==> src/rtl/regfile_write_arbiter_pkg.sv <==
// Shared definitions for the register-bank write port: FSM encoding,
// requester identifiers and default bank geometry.
package regfile_write_arbiter_pkg;

    // Write-port sequencer states
    typedef enum logic {
        ST_CLEAR = 1'b0,
        ST_RUN   = 1'b1
    } state_t;

    // Requester identifiers, also the encoding of last_grant
    localparam logic REQ_A = 1'b0;
    localparam logic REQ_B = 1'b1;

    // Default bank geometry
    localparam int DEF_DATA_W = 16;
    localparam int DEF_ADDR_W = 3;

endpackage

==> src/rtl/regfile_write_arbiter_rr_arbiter2.sv <==
// Two-way round-robin grant logic. It is purely combinational, so it can be
// reused on any shared port that keeps its own record of the last winner.
module rr_arbiter2
    import regfile_write_arbiter_pkg::*;
(
    input  logic en,          // arbitration allowed this cycle
    input  logic req_a,
    input  logic req_b,
    input  logic last_grant,  // REQ_A or REQ_B, winner of the previous grant
    output logic grant_a,
    output logic grant_b
);

    // A contested cycle goes to whichever side did not win last time
    always_comb begin
        grant_a = 1'b0;
        grant_b = 1'b0;
        if (en) begin
            if (req_a && req_b) begin
                if (last_grant == REQ_B) begin
                    grant_a = 1'b1;
                end else begin
                    grant_b = 1'b1;
                end
            end else begin
                grant_a = req_a;
                grant_b = req_b;
            end
        end
    end

endmodule

==> src/rtl/regfile_write_arbiter.sv <==
// Shares the register bank's single write port between the ALU writeback (A)
// and the load unit (B). A one-cycle bank clear runs after reset or on
// request; otherwise writes are arbitrated round-robin and presented to the
// bank as a registered one-hot enable plus data.
module regfile_write_arbiter
    import regfile_write_arbiter_pkg::*;
#(
    parameter int NREGS   = 8,
    parameter int ADDR_W  = DEF_ADDR_W,
    parameter int DATA_W  = DEF_DATA_W,
    parameter bit R0_ZERO = 1'b1
) (
    input  logic              clk,
    input  logic              reset,
    input  logic              clear_req,
    input  logic              a_valid,
    input  logic [ADDR_W-1:0] a_addr,
    input  logic [DATA_W-1:0] a_data,
    output logic              a_ready,
    input  logic              b_valid,
    input  logic [ADDR_W-1:0] b_addr,
    input  logic [DATA_W-1:0] b_data,
    output logic              b_ready,
    output logic [NREGS-1:0]  rf_en,
    output logic              rf_clr,
    output logic [DATA_W-1:0] rf_d,
    output logic              busy,
    output logic              last_grant
);

    state_t            state_reg, state_next;
    logic              last_grant_reg, last_grant_next;
    logic [NREGS-1:0]  rf_en_reg, rf_en_next;
    logic              rf_clr_reg, rf_clr_next;
    logic [DATA_W-1:0] rf_d_reg, rf_d_next;
    logic              busy_reg, busy_next;

    logic              arb_en;
    logic              grant_a, grant_b;
    logic [ADDR_W-1:0] wr_addr;
    logic [DATA_W-1:0] wr_data;
    logic [NREGS-1:0]  wr_dec;

    // A pending clear request pre-empts any write in the same cycle
    assign arb_en = (state_reg == ST_RUN) && !clear_req;

    rr_arbiter2 u_arb (
        .en         (arb_en),
        .req_a      (a_valid),
        .req_b      (b_valid),
        .last_grant (last_grant_reg),
        .grant_a    (grant_a),
        .grant_b    (grant_b)
    );

    assign a_ready = grant_a;
    assign b_ready = grant_b;

    assign wr_addr = grant_b ? b_addr : a_addr;
    assign wr_data = grant_b ? b_data : a_data;

    // Address to one-hot enable; register 0 is hard-wired when R0_ZERO is set,
    // so its handshake completes but the bank never sees an enable
    genvar gi;
    generate
        for (gi = 0; gi < NREGS; gi++) begin : g_dec
            if (R0_ZERO && (gi == 0)) begin : g_r0
                assign wr_dec[gi] = 1'b0;
            end else begin : g_reg
                assign wr_dec[gi] = (wr_addr == ADDR_W'(gi));
            end
        end
    endgenerate

    // Next-state and next-output logic for the clear/run sequencer
    always_comb begin
        state_next      = state_reg;
        last_grant_next = last_grant_reg;
        rf_en_next      = '0;
        rf_clr_next     = 1'b0;
        rf_d_next       = rf_d_reg;
        busy_next       = 1'b0;
        case (state_reg)
            ST_CLEAR: begin
                state_next  = ST_RUN;
                rf_en_next  = '1;
                rf_clr_next = 1'b1;
                rf_d_next   = '0;
                busy_next   = 1'b1;
            end
            ST_RUN: begin
                if (clear_req) begin
                    state_next = ST_CLEAR;
                    busy_next  = 1'b1;
                end else if (grant_a || grant_b) begin
                    last_grant_next = grant_b ? REQ_B : REQ_A;
                    rf_en_next      = wr_dec;
                    rf_d_next       = wr_data;
                end
            end
            default: begin
                state_next = ST_CLEAR;
                busy_next  = 1'b1;
            end
        endcase
    end

    // State and registered bank-side outputs
    always_ff @(posedge clk or posedge reset) begin
        if (reset) begin
            state_reg      <= ST_CLEAR;
            last_grant_reg <= REQ_B;
            rf_en_reg      <= '0;
            rf_clr_reg     <= 1'b0;
            rf_d_reg       <= '0;
            busy_reg       <= 1'b1;
        end else begin
            state_reg      <= state_next;
            last_grant_reg <= last_grant_next;
            rf_en_reg      <= rf_en_next;
            rf_clr_reg     <= rf_clr_next;
            rf_d_reg       <= rf_d_next;
            busy_reg       <= busy_next;
        end
    end

    assign rf_en      = rf_en_reg;
    assign rf_clr     = rf_clr_reg;
    assign rf_d       = rf_d_reg;
    assign busy       = busy_reg;
    assign last_grant = last_grant_reg;

endmodule

==> config.mk <==
export PLATFORM = asap7
export DESIGN_NAME = regfile_write_arbiter
export DESIGN_NICKNAME = d
export VERILOG_FILES = /design/src/rtl/regfile_write_arbiter_pkg.sv /design/src/rtl/regfile_write_arbiter_rr_arbiter2.sv /design/src/rtl/regfile_write_arbiter.sv
export SDC_FILE = /design/constraint.sdc
export NUM_CORES = 1
export LEC_CHECK = 0
export BUFFER_PORTS_ARGS = -buffer_cell BUFx2_ASAP7_75t_R
export CAP_MARGIN = 20
export CORE_MARGIN = 1
export CORE_UTILIZATION = 35
export CORNER = TC
export DETAILED_ROUTE_END_ITERATION = 8
export PLACE_DENSITY = 0.7
export SYNTH_ARGS = -nofsm -noshare
export SYNTH_HDL_FRONTEND = slang
export SYNTH_SLANG_ARGS = --single-unit
==> constraint.sdc <==
# times in ps, capacitances in fF
create_clock -name clk -period 312 [get_ports clk]
set_clock_uncertainty 5 [all_clocks]
set_input_delay 31.2 -clock clk [delete_from_list [all_inputs] [get_ports clk]]
set_output_delay 31.2 -clock clk [all_outputs]
set_load 2 [all_outputs]
==> results of run 1 <==
[cell families after synthesis]
kind of cell           synth area share (%)
buffers and inverters                  13.5
AOI/OAI and AO/OA                      13.7
DFF                                    47.3
and+or+nand+nor                        25.3
other                                 0.202
[metrics by stage]
| step | cells | utilization [%] |
|---|---|---|
| floorplan | 182 | - |
| global route | 328 | 51.9 |
| global placement | 300 | 48.4 |
| detailed placement | 300 | 48.4 |
| finish | 328 | 51.9 |
| CTS | 322 | 51.2 |
[timing repair]
| item | CTS | global route |
|---|---|---|
| endpoints found under the hold margin | 18 | 5 |
| setup buffers | 0 | 1 |
| gates resized for setup | 0 | 1 |
| endpoints found under the setup margin | 0 | 1 |
| hold buffers | 18 | 5 |
[report_power, final]
part | switching (mW) | internal (mW) | total [mW]
combinational | 0.0433 | 0.0409 | 0.0842
clock | 0.0290 | 0.0132 | 0.0422
sequential | 0.00845 | 0.0950 | 0.103
total | 0.0808 | 0.149 | 0.230
[layout by cell type, fill, tap and decap left out]
cell | synthesis | final
AND2x2 | 1 | 1
AND3x1 | 16 | 16
AND5x1 | 14 | 14
AO211x2 | 1 | 1
AO21x1 | 2 | 2
AO221x1 | 16 | 16
BUFx2 | 7 | 98
BUFx3 | 1 | 4
DFFASRHQNx1 | 27 | 27
INVx1 | 36 | 36
INVx4 | 2 | 1
INVx5 | 0 | 1
NAND2x1 | 1 | 1
NOR2x1 | 16 | 16
NOR2x2 | 1 | 1
OA211x2 | 1 | 1
OA21x2 | 1 | 1
OR3x1 | 6 | 6
OR3x2 | 2 | 2
TIEHIx1 | 1 | 27
[worst register-to-register path, delay by kind of cell (launching register included)]
kind	cells	stage delay, ps
compound gates	1	33
buf+inv	3	74
flops	1	74
simple gates	3	87
[layout make-up]
type | count | share of cell area (%)
timing repair buffer | 98 | 23.4
clock buffer | 4 | 0.948
inverter | 38 | 5.74
sequential | 27 | 33.3
multi-input combinational | 78 | 27.5
tie | 27 | 3.84
tap | 56 | 5.31
[worst paths after layout]
check | slack (ps) | to
worst max-delay path | 28 | rf_en[5]
worst min-delay path | 3 | rf_d[11]
worst max register to register | 28 | rf_en[5]
worst min register to register | 71 | busy
max in group asynchronous | 204 | rf_en[2]
min in group asynchronous | 6 | rf_d[13]
[metal layers]
metal  track usage [%]  up-vias  wire length, um
M7                   0        -                0
M6                   0        0                0
M5                4.39        0               52
M4                1.86       48               44
M3                12.2      135              228
M2                13.1      994              175
M1                   -      742                -
==> impl_metrics.toml, run 1 <==
[cts]
clk_pin_slew_ps = 43
cts_buffer_depth = 2
cts_root_buffer = "BUFx2"
clkSinkCount = 27
clock_latency_ps = 50
cts_made_buffers = 3
htreeDepth = 1
cts_tree = "done"

[power]
powerDensity_nw_per_um2 = 7470
peakVddDrop_uv = 2010
leakagePower_nw = 19.4
finalPower_uw = 230

[worst_setup_path]
end_kind = "flip-flop"
setup.worst_path.start = "state_reg"
slowest_delay_ps = 74
arrival_ps = 318
worstPathRequired_ps = 347
crit_buf_inv = 3
crit_top_cell = "BUFx3"
cp-start-kind = "flip-flop"
cp.depth = 7
path_class = "reg -> reg"
crit_family = "simple AND/OR/NAND/NOR gates"
r2r_start = "state_reg"
worst-path-max-fanout = 12
crit_chain = "NOR2x2 > INVx4 > AO211x2 > BUFx3 > BUFx3 > AND5x1 > OR3x2"
critPathSlowestCell = "DFFASRHQNx1"
rr_worst_depth = 7

[yosys]
yosysWarnings = 1
synth-seq-cells = 27
synthTopCellsByArea = "DFFASRHQNx1 (47%), AO221x1 (11%), AND5x1 (7.5%)"
ys_seq_area_share_pct = 47.3
ys.flop_type = "DFFASRHQNx1"
synthCells = 156
syn_area_um2 = 21.7
synth.most_common_cell = "INVx1"
synth_commonest_cells = "INVx1 (36), DFFASRHQNx1 (27), AND3x1 (16), AO221x1 (16), NOR2x1 (16)"
synth_cell_types = 20
yosysTopAreaCellShare_pct = 47.3
synth_top_area_cell = "DFFASRHQNx1"
syn_area_per_cell_um2 = 0.139
synthArstFlopShare_pct = 100

[die]
coreArea_um2 = 59.2
pin_count = 72
initial_core_util_pct = 36.6
die_y_um = 9.87
num_rows = 28
die_x_um = 9.87
design.die.area_um2 = 97.3

[detailed_routing]
drt_wl_total_um = 500
viasPerCell = 5.85
avgRoutedWirePerCell_um = 1.52
drt_iter0_markers = 51
ant_nets = 0
dr.pass1.iters = 3
drc = 0
via_count = 1919

[run_status]
outcome = "finished, final reports clean"

[sta]
rsz0062_at_grt = "false"
slew_violations = 0
min_period_ps = 284
worstMarginPinSlew_ps = 163
min_period_over_period_pct = 90.9
timing.final.ws_setup_ps = 28.3
max_slew_margin_pct = 49.2
hold_violations = 0
hold_ws_ps = 2.67
setup_viol = 0
fmax_ghz = 3.52
setup_tns_ps = 0

[layout]
largest_reg_flops = 16
antennaDiodeCount = 0
ff_latch_area_um2 = 10.2
multi_input_area_um2 = 8.44
area_growth_pct = 42.0
n_fill_cell = 345
drive_above_1_share_pct = 40.8
design_area_um2 = 30.7
fin_nets = 316

[worst_hold_path]
worstHoldStart = "a_data[11]"
hold_path.class = "in -> reg"
holdPathStages = 3

[placement]
place_ws_ps = 44.4
dpl.hpwl_um = 387
postPlaceCellArea_um2 = 28.7
port_buffers = 71
gp_congestion = 0.534

[global_routing]
gr-usage-all-layers_pct = 6.39
grt_pass1_wl_um = 806
grt_pass1_vias = 1895
grt_remaining_overflow = 0
grt_max_degree = 31

[job]
cap_violations = 0
Power figures use the tool's default switching activity.
==> inputs of run 2 (changes only) <==
--- a/config.mk
+++ b/config.mk
@@ -8,10 +8,10 @@
 export BUFFER_PORTS_ARGS = -buffer_cell BUFx2_ASAP7_75t_R
 export CAP_MARGIN = 20
 export CORE_MARGIN = 1
-export CORE_UTILIZATION = 35
+export CORE_UTILIZATION = 49
 export CORNER = TC
 export DETAILED_ROUTE_END_ITERATION = 8
-export PLACE_DENSITY = 0.7
+export PLACE_DENSITY = 0.89
 export SYNTH_ARGS = -nofsm -noshare
 export SYNTH_HDL_FRONTEND = slang
 export SYNTH_SLANG_ARGS = --single-unit
==> run 2 against run 1 <==
Against the previous run: flip-flop and latch count is the same; non-clock buffer count up 7; register-to-register slack better by 3 ps; total power is 3.3% higher; sequential share of layout area down 0.28 points; via count up 6.2%; die area decreased by 23%; maximum frequency shrank 7.0%; critical endpoint is now b_ready; highest routed layer unchanged.
==> impl_metrics.toml, run 2 (synthesis gave the netlist of run 1 again) <==
[run_status]
outcome = "finished, final reports clean"

[worst_hold_path]
hold_path.class = "in -> reg"
worstHoldStart = "a_data[8]"

[sta]
rsz0062_at_grt = "false"
setup_tns_ps = 0
hold_violations = 0
slew_violations = 0
setup_viol = 0
min_period_ps = 305
timing.final.ws_setup_ps = 7.05
worstMarginPinSlew_ps = 100
fmax_ghz = 3.28
min_period_over_period_pct = 97.7
max_slew_margin_pct = 68.6
hold_ws_ps = 0.831

[placement]
dpl.hpwl_um = 377
place_ws_ps = 56.4
gp_congestion = 0.508
port_buffers = 71

[layout]
area_growth_pct = 43.2
mostFrequentLayoutCells = "BUFx2 (105), INVx1 (36), DFFASRHQNx1 (27), TIEHIx1 (27)"
ff_latch_area_um2 = 10.2
fin_nets = 323
largest_reg_flops = 16
antennaDiodeCount = 0
n_fill_cell = 222
multi_input_area_um2 = 8.44
drive_above_1_share_pct = 42.3
layout_commonest_cell = "BUFx2"

[cts]
postCtsHoldBufs = 26
cts_tree = "done"
clkSinkCount = 27
clock_latency_ps = 52
cts_buffer_depth = 2
cts-resized-gates = 0
cts_root_buffer = "BUFx2"
cts_setup_buffers = 0
cts_made_buffers = 3
htreeDepth = 1
clk_pin_slew_ps = 48

[worst_setup_path]
crit_top_cell = "INVx4"
crit_family = "flip-flops"
setup.worst_path.start = "state_reg"
slowest_delay_ps = 76
worstPathRequired_ps = 276
path_class = "reg -> out"
crit_chain = "NOR2x2 > INVx4 > AO211x2 > INVx4 > BUFx2"
critPathSlowestCell = "DFFASRHQNx1"
crit_buf_inv = 3
rrSetupSlack_ps = 32
worst-path-max-fanout = 24
r2r_start = "state_reg"
arrival_ps = 269
end_kind = "output port"
cp-start-kind = "flip-flop"

[global_routing]
grt_remaining_overflow = 0
grt_pass1_vias = 1867
grt_pass1_wl_um = 848
grt_max_degree = 31
gr-usage-all-layers_pct = 8.84

[detailed_routing]
viasPerCell = 6.23
routed-wl-m4_um = 52
drt_wl_total_um = 544
wl_m2_um = 161
avgRoutedWirePerCell_um = 1.66
ant_nets = 0
wl_m3_um = 272
drc = 0
via_count = 2038
drt_iter0_markers = 86
dr.pass1.iters = 3

[power]
leakagePower_nw = 19.9
finalPower_uw = 238
powerDensity_nw_per_um2 = 7660
swShare_pct = 36.6
power_frac_seq_pct = 43.6
p_clk_share_pct = 18.7
p_sw_uw = 86.9
combinationalPowerShare_pct = 37.7
internal-power_uw = 151
peakVddDrop_uv = 2250

[die]
die_x_um = 8.65
num_rows = 24
initial_core_util_pct = 50.7
pin_count = 72
design.die.area_um2 = 74.8
die_y_um = 8.65
coreArea_um2 = 42.7

[job]
cap_violations = 0
==> run 2: cell types whose count changed in the layout (fill, tap and decap cells not counted), sizes merged <==
cell / delta
BUF: +6
INV: +1
==> run 2: worst paths after layout <==
path / end / cells past startpoint
max: b_ready / 5
min: rf_d[8] / 3
max reg2reg: rf_d[15] / 7
min reg2reg: busy / 2
max in group asynchronous: rf_en[1] / 4
min in group asynchronous: rf_d[2] / 3
==> run 2: worst min-delay path: stages <==
cell     delay [ps]
BUFx2            15
AND3x1           14
AO221x1          21
==> run 2: layout make-up <==
class	count	area share [%]
Timing Repair Buffer	105	24.8
Tap cell	48	4.51
Clock buffer	3	0.705
Multi-Input combinational cell	78	27.2
Clock inverter	1	0.282
Inverter	38	5.64
Sequential cell	27	33.0
Tie cell	27	3.81
==> run 2: routing by layer <==
layer  vias up  global-route usage [%]  share of wire [%]
M4          54                    1.47                9.6
M6           0                       0                  0
M5           0                    6.16                 11
M3         182                    18.1                 50
M7           -                       0                  0
M2        1046                    17.6                 30
M1         756                       -                  -
==> run 2: power by group through the flow <==
stage / Sequential, mW / Clock, mW / Combinational [mW]
2_1_floorplan: 0.105 / 0 / 0.0526
3_5_place_dp: 0.106 / 0 / 0.0790
4_1_cts: 0.104 / 0.0442 / 0.0873
6_report: 0.104 / 0.0444 / 0.0895
3_3_place_gp: 0.106 / 0 / 0.0783
5_1_grt: 0.104 / 0.0463 / 0.0933
==> run 2: metrics by stage <==
| stage | utilization [%] | instances | area (um2) |
|---|---|---|---|
| 2_1_floorplan | - | 182 | 22.8 |
| 3_3_place_gp | 66.6 | 292 | 28.4 |
| 3_5_place_dp | 66.6 | 292 | 28.4 |
| 4_1_cts | 71.8 | 322 | 30.6 |
| 5_1_grt | 72.6 | 327 | 31.0 |
| 6_report | 72.6 | 327 | 31.0 |
==> inputs of run 3 (changes only) <==
--- a/config.mk
+++ b/config.mk
@@ -5,13 +5,14 @@
 export SDC_FILE = /design/constraint.sdc
 export NUM_CORES = 1
 export LEC_CHECK = 0
+export ABC_CLOCK_PERIOD_IN_PS = 312
 export BUFFER_PORTS_ARGS = -buffer_cell BUFx2_ASAP7_75t_R
 export CAP_MARGIN = 20
 export CORE_MARGIN = 1
-export CORE_UTILIZATION = 49
+export CORE_UTILIZATION = 45
 export CORNER = TC
 export DETAILED_ROUTE_END_ITERATION = 8
-export PLACE_DENSITY = 0.89
+export PLACE_DENSITY = 0.84
 export SYNTH_ARGS = -nofsm -noshare
 export SYNTH_HDL_FRONTEND = slang
 export SYNTH_SLANG_ARGS = --single-unit
==> run 3 against run 2 <==
Against the previous run: sequential power is essentially flat; sequential share of layout area shrank 0.26 points; clock power fell by 2%; core utilization down 5.1 points; largest cell class unchanged; via count down 2.4%; critical endpoint unchanged; register-to-register slack lost 3 ps; combinational power fell by 2%.
==> impl_metrics.toml, run 3 (synthesis gave the netlist of run 1 again) <==
[placement]
postPlaceCellArea_um2 = 28.5
port_buffers = 71
placed_cells = 294
dpl.hpwl_um = 386
gp_congestion = 0.502
place_ws_ps = 53.6

[layout]
fin_nets = 325
drive_above_1_share_pct = 42.7
utilization_pct = 67.5
largest_reg_flops = 16
layout_commonest_cell = "BUFx2"
area_growth_pct = 44.4
design_area_um2 = 31.3
instances_no_fill = 331
mostFrequentLayoutCells = "BUFx2 (105), INVx1 (36), DFFASRHQNx1 (27), TIEHIx1 (27)"
antennaDiodeCount = 0

[cts]
htreeDepth = 1
cts_buffer_depth = 2
clock_latency_ps = 53
clkSinkCount = 27
cts_root_buffer = "BUFx2"
cts_made_buffers = 3
clk_pin_slew_ps = 48
cts_tree = "done"

[sta]
max_slew_margin_pct = 68.6
fmax_ghz = 3.49
setup_tns_ps = 0
worstMarginPinSlew_ps = 100
rsz0062_at_grt = "false"
min_period_ps = 286
setup_viol = 0
timing.final.ws_setup_ps = 25.7
slew_violations = 0
hold_violations = 0
min_period_over_period_pct = 91.8
hold_ws_ps = 0.439

[detailed_routing]
ant_nets = 0
viasPerCell = 6.01
dr.pass1.iters = 4
avgRoutedWirePerCell_um = 1.60
drc = 0
via_count = 1990
drt_wl_total_um = 529
drt_iter0_markers = 97

[worst_hold_path]
hold_path.class = "in -> async"

[global_routing]
gr-usage-all-layers_pct = 8.12
m2_usage_pct = 15.4
m4_usage_pct = 2.62
grt_max_degree = 31
grt_pass1_vias = 1978
grt_pass1_wl_um = 829
use_m3_pct = 16.9
grt_remaining_overflow = 0
busiest_layer = "M3"

[power]
power_frac_seq_pct = 44.1
powerDensity_nw_per_um2 = 7510
swShare_pct = 36.2
p_sw_uw = 85.1
combinationalPowerShare_pct = 37.4
peakVddDrop_uv = 2340
p_clk_share_pct = 18.5
finalPower_uw = 235
internal-power_uw = 150
leakagePower_nw = 20.2

[job]
cap_violations = 0

[run_status]
outcome = "finished, final reports clean"

[worst_setup_path]
crit_chain = "NOR2x2 > INVx4 > AO211x2 > INVx5 > BUFx2"
cp-start-kind = "flip-flop"
critPathSlowestCell = "DFFASRHQNx1"
crit_family = "flip-flops"
path_class = "reg -> out"
crit_buf_inv = 3
slowest_delay_ps = 79
end_kind = "output port"
rrSetupSlack_ps = 29
worstPathRequired_ps = 276
worst-path-max-fanout = 24
arrival_ps = 250

[die]
coreArea_um2 = 46.3
die_y_um = 8.94
design.die.area_um2 = 79.9
initial_core_util_pct = 46.8
num_rows = 25
pin_count = 72
die_x_um = 8.94
==> run 3: changes by cell type in the layout (fill, tap and decap cells not counted) <==
cell   delta
BUFx3     +2
INVx4     -1
INVx5     +1
==> run 3: power by group through the flow <==
stage | Sequential (mW) | Combinational (mW) | Clock (mW)
floorplan | 0.105 | 0.0526 | 0
global route | 0.104 | 0.0922 | 0.0467
CTS | 0.104 | 0.0846 | 0.0434
detailed placement | 0.106 | 0.0792 | 0
global placement | 0.106 | 0.0788 | 0
finish | 0.104 | 0.0877 | 0.0435
==> run 3: what timing repair did <==
item | in CTS | in global routing
setup buffers | 0 | 2
setup endpoints to repair | 0 | 1
resized for setup | 0 | 1
hold buffers | 21 | 10
endpoints found under the hold margin | 27 | 10
==> run 3: final timing paths <==
path,endpoint,startpoint,cells past startpoint
min in group clk,rf_d[7],a_data[7],3
hold / removal,rf_d[12],reset,3
setup / recovery,b_ready,state_reg,5
max in group asynchronous,rf_en[7],reset,4
setup reg to reg,rf_d[13],state_reg,8
hold reg to reg,rf_d[6],rf_d[6],2
==> run 3: routing by layer <==
metal | vias up | wire length (um)
M1 | 760 | -
M2 | 988 | 147
M3 | 188 | 268
M4 | 54 | 63
M5 | 0 | 49
M6 | 0 | 0
M7 | - | 0
==> run 3: area by class of cell <==
class,instances,area (um2)
repair buffers,107,7.87
clock buffers,3,0.219
clock inverters,1,0.0875
flip-flops and latches,27,10.2
tie cells,27,1.18
inverters,38,1.76
multi-input cells,78,8.44
well taps,50,1.46
fillers,240,15.0
==> run 3: worst reg2reg max path: stages (launching register included) <==
cell	delay, ps
DFFASRHQNx1	76
NOR2x2	24
INVx4	12
AO211x2	34
BUFx3	25
BUFx3	28
AND3x1	30
AO221x1	21
BUFx2	19
